**src/rtl/ser2par_bus.sv**
```systemverilog
// ser2par_bus: frames a qualified serial bit stream into WIDTH-bit words on a valid/ready bus.
// Build option PARITY_CHECK_EN adds a trailing even-parity bit per word and drives parity_err.
module ser2par_bus #(
  parameter int WIDTH     = 8,
  parameter bit MSB_FIRST = 1'b1
) (
  input  logic             clk,
  input  logic             rstb,
  input  logic             d,
  input  logic             d_vld,
  input  logic             frame,
  output logic [WIDTH-1:0] bus,
  output logic             bus_vld,
  input  logic             bus_rdy,
  output logic             ovf,
  output logic             sync_err,
  output logic             parity_err
);
  localparam int CW = $clog2(WIDTH + 1);
  typedef enum logic [1:0] {IDLE, SHIFT, PAR, HOLD} state_t;
`ifdef PARITY_CHECK_EN
  localparam state_t LAST_ST = PAR;
`else
  localparam state_t LAST_ST = HOLD;
`endif
  state_t state_q, state_d;
  logic [CW-1:0] cnt_q, cnt_d;
  logic [WIDTH-1:0] sr_q, sr_d, bus_q, bus_d, sr_shift, sr_fresh;
  logic bus_vld_q, bus_vld_d, ovf_q, ovf_d, sync_err_q, sync_err_d;
  logic start, data_bit, xfer, last_bit;
  assign start    = d_vld & frame;
  assign data_bit = d_vld & ~frame;
  assign xfer     = bus_vld_q & bus_rdy;
  assign last_bit = cnt_q == CW'(WIDTH - 1);
  // the first serial bit migrates to bus[WIDTH-1] (MSB first) or bus[0] (LSB first)
  assign sr_shift = MSB_FIRST ? {sr_q[WIDTH-2:0], d} : {d, sr_q[WIDTH-1:1]};
  assign sr_fresh = MSB_FIRST ? {{(WIDTH-1){1'b0}}, d} : {d, {(WIDTH-1){1'b0}}};
  always_ff @(posedge clk or negedge rstb)
    if (!rstb) state_q <= IDLE;
    else state_q <= state_d;
  always_comb begin
    state_d = state_q;
    case (state_q)
      IDLE:    state_d = start ? SHIFT : IDLE;
      SHIFT:   state_d = data_bit && last_bit ? LAST_ST : SHIFT;
      PAR:     state_d = data_bit ? HOLD : start ? SHIFT : PAR;
      HOLD:    state_d = !xfer ? HOLD : start ? SHIFT : IDLE;
      default: state_d = IDLE;
    endcase
  end
  always_comb begin
    sr_d       = sr_q;
    cnt_d      = cnt_q;
    bus_d      = bus_q;
    bus_vld_d  = bus_vld_q;
    ovf_d      = 1'b0;
    sync_err_d = 1'b0;
    case (state_q)
      IDLE:
        if (start) begin
          sr_d  = sr_fresh;
          cnt_d = CW'(1);
        end
      SHIFT, PAR:
        if (start) begin
          sr_d       = sr_fresh;
          cnt_d      = CW'(1);
          sync_err_d = 1'b1;
        end else if (data_bit) begin
          sr_d  = state_q == SHIFT ? sr_shift : sr_q;
          cnt_d = cnt_q + CW'(1);
          if (state_q == PAR || (last_bit && LAST_ST == HOLD)) begin
            bus_d     = sr_d;
            bus_vld_d = 1'b1;
            cnt_d     = '0;
          end
        end
      HOLD: begin
        ovf_d     = d_vld & ~(xfer & frame);
        bus_vld_d = ~xfer;
        if (xfer && start) begin
          sr_d  = sr_fresh;
          cnt_d = CW'(1);
        end
      end
      default: ;
    endcase
  end
  always_ff @(posedge clk or negedge rstb)
    if (!rstb) begin
      cnt_q      <= '0;
      sr_q       <= '0;
      bus_q      <= '0;
      bus_vld_q  <= 1'b0;
      ovf_q      <= 1'b0;
      sync_err_q <= 1'b0;
    end else begin
      cnt_q      <= cnt_d;
      sr_q       <= sr_d;
      bus_q      <= bus_d;
      bus_vld_q  <= bus_vld_d;
      ovf_q      <= ovf_d;
      sync_err_q <= sync_err_d;
    end
`ifdef PARITY_CHECK_EN
  logic parity_err_q, parity_err_d;
  always_comb parity_err_d = state_q == PAR && data_bit ? ^{sr_q, d} : xfer ? 1'b0 : parity_err_q;
  always_ff @(posedge clk or negedge rstb)
    if (!rstb) parity_err_q <= 1'b0;
    else parity_err_q <= parity_err_d;
  assign parity_err = parity_err_q;
`else
  assign parity_err = 1'b0;
`endif
  assign bus      = bus_q;
  assign bus_vld  = bus_vld_q;
  assign ovf      = ovf_q;
  assign sync_err = sync_err_q;
endmodule
```
**config.mk**
```make
export PLATFORM = ihp-sg13g2
export DESIGN_NAME = ser2par_bus
export DESIGN_NICKNAME = d
export VERILOG_FILES = /design/src/rtl/ser2par_bus.sv
export SDC_FILE = /design/constraint.sdc
export NUM_CORES = 1
export LEC_CHECK = 0
export ABC_CLOCK_PERIOD_IN_PS = 900
export BUFFER_PORTS_ARGS = -buffer_cell sg13g2_buf_2
export CAP_MARGIN = 10
export CORE_UTILIZATION = 50
export DETAILED_ROUTE_END_ITERATION = 12
export HOLD_SLACK_MARGIN = 0.1
export PLACE_DENSITY = 0.75
export SLEW_MARGIN = 10
export SYNTH_ARGS = -nofsm -noshare
export SYNTH_HDL_FRONTEND = slang
export SYNTH_SLANG_ARGS = --single-unit
```
**constraint.sdc**
```tcl
create_clock -name clk -period 0.9 [get_ports clk]
set_clock_uncertainty 0.05 [all_clocks]
set_input_delay 0.18 -clock clk [delete_from_list [all_inputs] [get_ports clk]]
set_output_delay 0.18 -clock clk [all_outputs]
set_load 0.02 [all_outputs]
```
# Word-level counts from Yosys, hierarchy flattened
# Index checks and enable logic that the tools add are counted.
dict set report word_totals {
  register_bits 25
  inputBits 6
  output_inout_bits 12
}
dict set report op_classes {
  n_addsub 1
  eq_ne 10
  n_mux 25
  bitwise 9
  reduce_logical 9
}
# cell n
set op_table {}
lappend op_table {{8-bit 2-to-1 mux} 5}
lappend op_table {{8-bit case mux with 3 select lines} 1}
lappend op_table {{4-bit 2-to-1 mux} 5}
lappend op_table {{4-bit case mux with 3 select lines} 1}
lappend op_table {{2-bit != test (second input constant)} 5}
lappend op_table {{2-bit 2-to-1 mux} 4}
lappend op_table {{2-bit case mux with 4 select lines} 1}
lappend op_table {{4-bit AND reduction} 2}
lappend op_table {{1-bit 2-to-1 mux} 7}
lappend op_table {{1-bit bitwise AND} 5}
lappend op_table {{4-bit by 1-bit adder with 4-bit output (second input constant)} 1}
lappend op_table {{2-bit equality test (second input constant)} 2}
lappend op_table {{4-bit by 3-bit equality test with 1-bit output (second input constant)} 1}
lappend op_table {{1-bit NOT} 4}
lappend op_table {{3-bit != test (second input constant)} 1}
lappend op_table {{3-bit AND reduction} 1}
lappend op_table {{2-bit by 1-bit equality test with 1-bit output (second input constant)} 1}
lappend op_table {{1-bit logical AND} 2}
lappend op_table {{2-bit zero test} 1}
lappend op_table {{1-bit case mux with 2 select lines} 1}
lappend op_table {{2-bit nonzero test} 1}
lappend op_table {{2-bit OR reduction} 1}
lappend op_table {{1-bit logical OR} 1}

# Depth between registers and ports, before layout
# Gate-level depths: netlist of the first run.
dict set report depth {
  ltp_word 6
  ltp_mapped 6
  mapped_depth_nobuf 4
}

# Least setup slack after synthesis of the first run
# OpenSTA, ideal clock, no wires.
dict set report synth_timing {
  path_type {register to register}
  start {register bus_vld_q, in the netlist bus_vld}
  end {register sr_q[0]}
  setup_time_ns 0.122
  t_arrival_ns 0.784
  slack_ns -0.056
  stages_incl_launch_ff 5
  path_cell_list {dfrbpq_1 and2_1 o21ai_1 a21oi_2 mux2_1}
}
dict set report synth_via {
  elab_chain_cells 4
}
# element line
set synth_lines {}
lappend synth_lines {{from (decl)} 29} ;# logic bus_vld_q, bus_vld_d, ovf_q, ovf_d, sync_err_q, sync_err_d;
lappend synth_lines {{from (signal assigned)} 101} ;# bus_vld_q <= bus_vld_d;
lappend synth_lines {{1-bit bitwise AND} 33} ;# assign xfer = bus_vld_q & bus_rdy;
lappend synth_lines {{1-bit logical AND} 81} ;# if (xfer && start) begin
lappend synth_lines {{2-bit != test (no source line)} n/a}
lappend synth_lines {{3-bit AND reduction (no source line)} n/a}
lappend synth_lines {{to (signal assigned)} 99} ;# sr_q <= sr_d;
lappend synth_lines {{to (decl)} 28} ;# logic [WIDTH-1:0] sr_q, sr_d, bus_q, bus_d, sr_shift, sr_fresh;
# Every way passes these cells.
# A chain may end at the register's enable or synchronous reset.

# Worst setup path in the final report of the first run
dict set report layout_timing {
  start {register cnt_q[2]}
  end {register bus_q[1], in the netlist bus[1]}
}
dict set report layout_via {
  elab_chain_cells 3
}
# element line
set layout_lines {}
lappend layout_lines {{from (decl)} 27} ;# logic [CW-1:0] cnt_q, cnt_d;
lappend layout_lines {{from (signal assigned)} 98} ;# cnt_q <= cnt_d;
lappend layout_lines {{4-bit by 3-bit equality test with 1-bit output} 34} ;# assign last_bit = cnt_q == CW'(WIDTH - 1);
lappend layout_lines {{1-bit logical OR} 72} ;# if (state_q == PAR || (last_bit && LAST_ST == HOLD)) begin
lappend layout_lines {{4-bit AND reduction (no source line)} n/a}
lappend layout_lines {{to (signal assigned)} 100} ;# bus_q <= bus_d;
lappend layout_lines {{to (decl)} 28}
# Every way passes these cells.

==> metrics, run 1 <==
Crit path depth=5; DR WL/cell=21.66 µm; P&R area growth vs syn=23.26%; first-pass GRT wire length=7.545 mm; Metal2 Use GR=0.1679; Die Wd=104.7 µm; Worst Hold Slack=156.0 ps; share of cells above drive strength 1=0.2500; R2R depth=5; area taken by multi-input logic gates=981.6 µm²; max incr delay on CP=210 ps; largest net degree at the start of global routing=9; full die area=0.01095 mm²; Metal3 usage=0.09292; Routed Antenna Nets=0; register area share after synthesis=0.5049; initial antenna violation count=0; Crit path buffers/inverters=1; Critical Path Source Type=flop; Crit. End Element=flop; CP Class=flop to flop; Sink Count=25; Slew headroom=0.9198; fmax=1021 MHz; pwr dens=1081 mW/mm²; gpl congestion=0.4569; slowest CP cell=dfrbpq_1; leak pwr=126.2 nW; fillers=231; total CTS buffers=5; Setup-failing EPs final=18; via count=1295; crit-path leading delay family=compound AO/OA/AOI/OAI gates; Vert. Die Dim=104.7 µm; number of diodes=0; core footprint=0.004703 mm²; Max Cap Viol=0; failing checks=negative setup slack; DRC=0; outcome=complete, but fails checks; CTS clk-pin slew, worst paths=80 ps; Crit path required time=930 ps; tap cells=0; Hold Crit Class=input port to async pin; port bufs=16; htree depth=2; cell count after synthesis=153; Tot GR Track Use=0.06294; Rows=18; Post-Syn Area per Cell=15.86 µm²; Starting Density=0.5158; Nets=221; RSZ-0062 raised after global routing=yes; Worst-Skew Late Latency=210 ps; WL Metal2=2.407 mm; CTS tree=done; final period utilization=1.089; Mapped Nets=159; clock root buffer=buf_2; max-fanout violation count=0; Final Max Tran Viols=0; HPWL after DPL=3.469 mm; GRT busiest layer=Metal2; vias per inst=5.995; CP cell instances=nand3_1, nor2_2, a21oi_2, buf_1, a221oi_1; DRT Pass-1 Iters=4; number of global-route vias before repair=1262; Mapped Area=0.002426 mm²; Post-Layout Cell Count=216; total wire length=4.679 mm; Final WS setup=-79.87 ps; register area=0.001232 mm²; warnings from Yosys=1; final hold violation count=0; Tightest Pin Transition=201.2 ps; Max VDD drop=7.883 mV; Yosys reg bits=25; Metal4 Resource Use GR=0.0009025; Inst Count DP=195; maximum root-to-sink buffer count=2; initial drt markers=94; count of cell types in the netlist=26; Metal4 WL=342 µm; critical path peak fanout=8; crit path DAT=1010 ps; Congestion Overflow GR=0; # IOs=18; Metal3 WL=1.928 mm; Period minus WS final=979.9 ps
## state kept, by name, summed over array words and instances (netlist names)
signal / count
bus: 8
sr_q: 8
cnt_q: 4
state_q: 2
bus_vld: 1
ovf: 1
sync_err: 1
## cell usage in the layout (no fill, tap or decap)
cell type | netlist | final
inv_1 | 23 | 26
dfrbpq_1 | 25 | 21
nand3_1 | 4 | 4
and2_2 | 1 | 1
buf_1 | 2 | 34
a21oi_2 | 2 | 3
nor2_1 | 10 | 4
dlygate4sd3_1 | 0 | 1
tielo | 1 | 1
or4_1 | 1 | 1
a21oi_1 | 3 | 2
and2_1 | 3 | 3
dfrbpq_2 | 0 | 4
nor4_1 | 2 | 2
buf_2 | 1 | 25
nand2b_2 | 0 | 1
nand2_2 | 0 | 3
a21o_1 | 1 | 1
nor2b_2 | 1 | 1
nand2_1 | 23 | 20
a221oi_1 | 12 | 12
nor2_2 | 3 | 9
buf_4 | 1 | 3
buf_8 | 2 | 4
o21ai_1 | 22 | 22
a22oi_1 | 3 | 3
and3_1 | 1 | 1
mux2_1 | 1 | 1
nand2b_1 | 4 | 3
## through the flow
stage	setup WS [ps]	power (mW)	setup TNS (ps)	area, µm²	utilization
2_1_floorplan	-2.845	2.435	-22.26	2431	-
3_3_place_gp	-68.04	2.672	-745.2	2729	0.5802
3_5_place_dp	-88.67	2.719	-1337	2729	0.5802
4_1_cts	-53.44	3.105	-461.2	2872	0.6107
5_1_grt	-156.7	3.407	-2088	2990	0.6358
6_report	-79.87	3.232	-597.8	2990	0.6358
## where the power goes
part	total, mW	internal, mW	switching [mW]
combinational	0.934	0.434	0.501
sequential	1.93	1.80	0.131
clock	0.363	0.122	0.241
total	3.23	2.36	0.872
## worst reg2reg max path: stages, from the launching register on
cell      delay, ps
dfrbpq_1        210
nand3_1         120
nor2_2          100
a21oi_2         140
buf_1           100
a221oi_1        120
## final timing paths
| check | endpoint | start | slack (ps) |
|---|---|---|---|
| max in group asynchronous | bus[2]$_DFFE_PN0P_ | rstb | 370 |
| worst max-delay path | bus[1]$_DFFE_PN0P_ | cnt_q[2]$_DFFE_PN0P_ | -80 |
| min in group clk | state_q[0]$_DFF_PN0_ | d_vld | 180 |
| worst min register to register | cnt_q[3]$_DFFE_PN0P_ | cnt_q[3]$_DFFE_PN0P_ | 260 |
| worst max register to register | bus[1]$_DFFE_PN0P_ | cnt_q[2]$_DFFE_PN0P_ | -80 |
| worst min-delay path | bus_vld$_DFFE_PN0P_ | rstb | 160 |
## cell usage after synthesis
cell / number / area [µm²]
and3_1: 1 / 12.70
nand3_1: 4 / 36.29
buf_2: 1 / 9.072
and2_2: 1 / 10.89
buf_4: 1 / 14.52
tielo: 1 / 7.258
a21oi_1: 3 / 27.22
nand2_1: 23 / 166.9
and2_1: 3 / 27.22
nor4_1: 2 / 21.77
dfrbpq_1: 25 / 1225
a22oi_1: 3 / 32.55
o21ai_1: 22 / 199.6
buf_8: 2 / 47.17
buf_16: 1 / 45.36
a221oi_1: 12 / 174.2
nor2_1: 10 / 72.58
mux2_1: 1 / 18.14
nor2b_2: 1 / 12.70
a21oi_2: 2 / 29.03
nor2_2: 3 / 32.66
a21o_1: 1 / 12.70
or4_1: 1 / 14.52
buf_1: 2 / 14.52
inv_1: 23 / 125.2
nand2b_1: 4 / 36.29
## cell families (layout without fill, tap and decap cells)
| kind of cell | count (synthesis) | after routing | synth area share |
|---|---|---|---|
| AO/OA/AOI/OAI | 43 | 43 | 0.1959 |
| buffers and inverters | 30 | 93 | 0.1055 |
| flip-flops | 25 | 25 | 0.5049 |
| multiplexers | 1 | 1 | 0.007480 |
| other | 1 | 1 | 0.002992 |
| AND/OR/NAND/NOR | 53 | 53 | 0.1833 |
## area by class of cell
cell class | count | share of cell area
clock buffers | 5 | 0.01517
multi-input cells | 97 | 0.3283
tie cells | 1 | 0.002427
flip-flops and latches | 25 | 0.4120
clock inverters | 3 | 0.005461
repair buffers | 62 | 0.1948
inverters | 23 | 0.04187
## what timing repair did
action / 4_1_cts / 5_1_grt
pin swaps: 6 / 14
hold buffers: 0 / 1
setup buffers: 5 / 8
endpoints found under the hold margin: 0 / 2
gates resized for setup: 7 / 11
setup endpoints to repair: 21 / 23
## metal layers
| metal | vias to the layer above | share of wire |
|---|---|---|
| Metal5 | - | 0 |
| Metal4 | 0 | 0.073 |
| Metal3 | 49 | 0.41 |
| Metal2 | 583 | 0.51 |
| Metal1 | 663 | - |
No activity file was read; power rests on OpenSTA's default activity.
==> run 2: changes to the inputs <==
- CORE_UTILIZATION: 50 -> 40
- PLACE_DENSITY: 0.75 -> default
==> run 2 against run 1 <==
Net effect:
- sequential cell count is the same
- fmax grew 3.2%
- highest routed layer unchanged
- the run still ends with negative setup slack unresolved
- global-route usage is 1.2 points lower
- die area is 16% higher
- clock-buffer cell count unchanged
- register-to-register slack better by 30 ps
- routed wire length fell by 6.1%
- non-clock buffer count shrank 7
- cell count is 3.2% lower
- hold slack got worse by 11 ps
- core utilization down 14 points
- worst setup slack improved by 31 ps
- critical path type unchanged
==> metrics, run 2 (synthesis gave the netlist of run 1 again) <==
clock root buffer=buf_4; Finished Core Util=0.4950 (-0.1408); initial antenna violation count=0 (unchanged); Crit path required time=900 ps (-30 ps); pwr dens=1111 mW/mm² (+2.8%); crit-path leading delay family=compound AO/OA/AOI/OAI gates; Worst-Skew Late Latency=190 ps (-20 ps); fmax=1054 MHz (+3.2%); most common cell after layout, fill and taps aside=buf_1; CTS tree=done; Rows=20 (+2); outcome=complete, but fails checks; P&R area growth vs syn=19.22%; Max Cap Viol=0 (unchanged); Final WS setup=-49.19 ps (+30.68 ps); tap cells=0 (unchanged); CP Class=flop to flop; number of diodes=0 (unchanged); HPWL after DPL=3.362 mm (-3.1%); GRT busiest layer=Metal2; Hold Crit Class=input port to flop; setup tns final=-277.7 ps (+320.1 ps); leak pwr=196.0 nW (+55%); total power=3.214 mW (-0.54%); final hold violation count=0 (unchanged); share of cells above drive strength 1=0.2297 (-0.02033); critical path peak fanout=8 (unchanged); Starting Density=0.4152 (-0.1006); Critical Path Source Type=flop; slowest CP cell=dfrbpq_2; Max VDD drop=8.945 mV (+13%); Tightest Pin Transition=221.7 ps (+20.50 ps); full die area=0.01274 mm² (+16%); DR WL/cell=21.03 µm (-2.9%); gpl congestion=0.4721 (+3.3%); # IOs=18 (unchanged); commonest cells after routing, fill and taps aside=29 x buf_1, 24 x inv_1, 22 x o21ai_1, 22 x buf_2, 21 x nand2_1; total CTS buffers=5 (unchanged); Vert. Die Dim=112.9 µm (+7.9%); CP cell instances=nand3_1, nor2_2, a21oi_2, a221oi_1; Period minus WS final=949.2 ps (-30.68 ps); max incr delay on CP=200 ps (about the same); Congestion Overflow GR=0 (unchanged); DRC=0 (unchanged); area taken by multi-input logic gates=956.2 µm² (-2.6%); initial drt markers=90 (-4.3%); Metal4 WL=181 µm (-47%); final period utilization=1.055 (-0.03409); register area=0.001234 mm² (+0.15%); Final Max Tran Viols=0 (unchanged); Sink Count=25 (unchanged); core footprint=0.005842 mm² (+24%); RSZ-0062 raised after global routing=yes; Slew headroom=0.9116 (-0.008177); CTS hold repair buffers=0 (unchanged); WL Metal2=2.311 mm (-4.0%); Metal3 usage=0.07971 (-0.01321); total wire length=4.395 mm (-6.1%); Routed Antenna Nets=0 (unchanged); htree depth=2 (unchanged); port bufs=16 (unchanged); Metal2 Use GR=0.1306 (-0.03724); CTS clk-pin slew, worst paths=50 ps (-30 ps); crit path DAT=950 ps (-60 ps); fillers=353 (+53%); Metal4 Resource Use GR=0 (-0.0009025); Tot GR Track Use=0.05103 (-0.01191); Nets=214 (-3.2%); number of global-route vias before repair=1211 (-4.0%); Crit. End Element=flop; Setup-failing EPs final=11 (-7); Metal3 WL=1.903 mm (-1.3%); failing checks=negative setup slack; Die Wd=112.9 µm (+7.9%); via count=1213 (-6.3%); max-fanout violation count=0 (unchanged); DRT Pass-1 Iters=4 (unchanged); maximum root-to-sink buffer count=2 (unchanged); first-pass GRT wire length=7.156 mm (-5.2%); vias per inst=5.804 (-3.2%); largest net degree at the start of global routing=9 (unchanged); Worst Hold Slack=144.5 ps (-11.49 ps); Crit path buffers/inverters=0 (-1)
==> run 2: where the power goes <==
part           total [mW]  internal (mW)  switching (mW)
logic               0.812          0.351           0.461
clock network       0.457          0.215           0.242
registers            1.94           1.82           0.125
total                3.21           2.39           0.827
==> run 2: through the flow <==
step                worst slack, ps  cell area (µm²)  instances
finish                       -49.19             2892        209
global route                 -140.8             2892        209
CTS                          -50.76             2870        209
detailed placement           -109.8             2723        195
global placement             -69.80             2723        195
floorplan                    -2.845             2431        153
==> run 2: metal layers <==
layer	up-vias	share of wire
Metal1	649	-
Metal3	34	0.43
Metal5	-	0
Metal2	530	0.53
Metal4	0	0.041
==> run 2: final cells by class <==
class / instances / area share
sequential: 25 / 0.4266
clock buffer: 5 / 0.02509
clock inverter: 3 / 0.005646
timing repair buffer: 55 / 0.1650
multi-input combinational: 97 / 0.3306
inverter: 23 / 0.04454
tie: 1 / 0.002509
==> run 2: worst paths after layout <==
path | startpoint | endpoint | slack [ps] | cells after the start
max in group asynchronous | rstb | bus[1]$_DFFE_PN0P_ | 410 | 2
max reg2reg | cnt_q[1]$_DFFE_PN0P_ | bus[7]$_DFFE_PN0P_ | -50 | 4
min reg2reg | cnt_q[3]$_DFFE_PN0P_ | cnt_q[3]$_DFFE_PN0P_ | 240 | 2
max | cnt_q[1]$_DFFE_PN0P_ | bus[7]$_DFFE_PN0P_ | -50 | 4
min in group asynchronous | rstb | state_q[0]$_DFF_PN0_ | 180 | 1
min | d | bus[0]$_DFFE_PN0P_ | 140 | 3
==> run 2: repair_timing <==
item,in CTS,in global routing
pin swaps,14,21
gates resized for setup,4,5
setup buffers,6,1
endpoints found under the setup margin,21,22
==> run 2: worst reg2reg max path, stage delays in order (launching register included) <==
cell and delay, ps:
dfrbpq_2 200, nand3_1 130, nor2_2 90, a21oi_2 150, a221oi_1 190
==> run 3: changes to the inputs <==
- CORE_ASPECT_RATIO: default -> 1.4
==> run 3 against run 2 <==
Net effect:
- the flow still finishes with violations (negative setup slack)
- via count rose by 3.7%
- fmax fell by 1.9%
- die area rose by 0.61%
- largest cell class unchanged
- design area rose by 4.4%
- sequential power barely moved
- first-iteration DRC count fell by 16%
==> metrics, run 3 (synthesis gave the netlist of run 1 again) <==
Slew headroom=0.9243 (+0.01267); max-fanout violation count=0 (unchanged); Nets=222 (+3.7%); Critical Path Source Type=flop; NetSw=0.8413 mW (+1.7%); Tot GR Track Use=0.04987 (-0.001161); Period minus WS final=967.3 ps (+18.15 ps); Sw Ratio=0.2552 (-0.002209); maximum root-to-sink buffer count=2 (unchanged); Inst Count DP=197 (+1.0%); pwr dens=1092 mW/mm² (-1.7%); Gate power share=0.273 (+0.020); total CTS buffers=5 (unchanged); Crit path required time=900 ps (about the same); total wire length=4.331 mm (-1.5%); Die Wd=100.8 µm (-11%); leak pwr=195.8 nW (about the same); Max Cap Viol=0 (unchanged); tap cells=0 (unchanged); Starting Density=0.4096 (-0.005597); # IOs=18 (unchanged); Tightest Pin Transition=189.9 ps (-31.77 ps); final period utilization=1.075 (+0.02017); CTS tree=done; Final WS setup=-67.34 ps (-18.15 ps); HPWL after DPL=3.372 mm (+0.27%); htree depth=2 (unchanged); GRT busiest layer=Metal2; design area=0.003019 mm² (+4.4%); port bufs=16 (unchanged); outcome=complete, but fails checks; Worst-Skew Late Latency=190 ps (about the same); DR WL/cell=19.96 µm (-5.1%); vias per inst=5.797 (-0.11%); most common cell after layout, fill and taps aside=buf_1; Hold Crit Class=input port to flop; DRT Pass-1 Iters=4 (unchanged); crit path DAT=970 ps (+20 ps); RSZ-0062 raised after global routing=yes; share of cells above drive strength 1=0.2673 (+0.03762); full die area=0.01282 mm² (+0.61%); Rows=24 (+20%); fmax=1034 MHz (-1.9%); critical path peak fanout=8 (unchanged); sequential power share=0.589 (-0.016); Routed Antenna Nets=0 (unchanged); DRC=0 (unchanged); Post-Layout Cell Count=217 (+3.8%); Congestion Overflow GR=0 (unchanged); Sink Count=25 (unchanged); via count=1258 (+3.7%); number of global-route vias before repair=1187 (-2.0%); failing checks=negative setup slack; Setup-failing EPs final=9 (-2); Metal4 Resource Use GR=0 (unchanged); Max VDD drop=6.361 mV (-29%); Metal2 Use GR=0.1544 (+0.02373); Internal=2.455 mW (+2.9%); Vert. Die Dim=127.1 µm (+13%); CTS clk-pin slew, worst paths=40 ps (about the same); total power=3.296 mW (+2.6%); number of diodes=0 (unchanged); gpl congestion=0.4709 (-0.25%); core footprint=0.005922 mm² (+1.4%); Finished Core Util=0.5098 (+0.01477); initial drt markers=76 (-16%); P&R area growth vs syn=24.46%; Crit. End Element=flop; placed cell area=0.002760 mm² (+1.3%); CTS hold repair buffers=0 (unchanged); CP Class=flop to flop; commonest cells after routing, fill and taps aside=34 x buf_1, 24 x inv_1, 22 x o21ai_1, 22 x buf_2, 21 x nand2_1; clock root buffer=buf_4; Metal3 usage=0.06090 (-0.01881); Clk network pwr share=0.138 (-0.004); largest net degree at the start of global routing=9 (unchanged); r2r setup slk=-70 ps (-20 ps); initial antenna violation count=0 (unchanged); final hold violation count=0 (unchanged); Final Max Tran Viols=0 (unchanged); first-pass GRT wire length=7.128 mm (-0.39%)
## run 3: final cells by class
type                    count  area [µm²]
repair buffers             63       584.2
inverters                  23       128.8
tie cells                   1       7.258
clock buffers               5       72.58
flip-flops and latches     25        1234
multi-input cells          97       976.1
clock inverters             3       16.33
fillers                   354        2903
## run 3: final timing paths
path / from / endpoint / depth (start not counted)
setup / recovery: cnt_q[1]$_DFFE_PN0P_ / bus[2]$_DFFE_PN0P_ / 6
hold / removal: d / bus[0]$_DFFE_PN0P_ / 3
setup reg to reg: cnt_q[1]$_DFFE_PN0P_ / bus[2]$_DFFE_PN0P_ / 6
hold reg to reg: cnt_q[3]$_DFFE_PN0P_ / cnt_q[3]$_DFFE_PN0P_ / 2
max in group asynchronous: rstb / bus[2]$_DFFE_PN0P_ / 2
min in group asynchronous: rstb / sr_q[6]$_DFFE_PN0P_ / 1
## run 3: power groups by stage
stage	clock, mW	combinational [mW]	sequential (mW)
2_1_floorplan	0	0.449	1.99
3_3_place_gp	0	0.769	1.94
3_5_place_dp	0	0.786	1.95
4_1_cts	0.465	0.831	1.93
5_1_grt	0.502	0.991	1.97
6_report	0.454	0.901	1.94
## run 3: worst max-delay path: stages (launching register included)
cell and delay, ps:
dfrbpq_2 190, nand3_1 120, buf_1 100, or4_1 170
buf_8 100, nor2_2 50, a221oi_1 40
## run 3: metal layers
layer,wire length [µm],vias to the layer above
Metal1,-,669
Metal2,2573,540
Metal3,1542,49
Metal4,215,0
Metal5,0,-
## run 3: what timing repair did
item | 4_1_cts | 5_1_grt
resized for setup | 7 | 13
gates cloned | 0 | 0
setup buffers | 6 | 6
pin swaps | 7 | 15
hold endpoints to repair | 0 | 0
endpoints found under the setup margin | 17 | 22
## run 3: per-stage QoR
stage / hold WS, ps / setup TNS [ps] / setup slack (ps)
final: 119.0 / -478.5 / -67.34
after CTS: 125.0 / -460.2 / -61.93
after detailed placement: 231.2 / -1841 / -130.7
after global placement: 229.3 / -1120 / -83.47
after floorplan: 214.8 / -22.26 / -2.845
after global routing: 111.4 / -1530 / -141.0
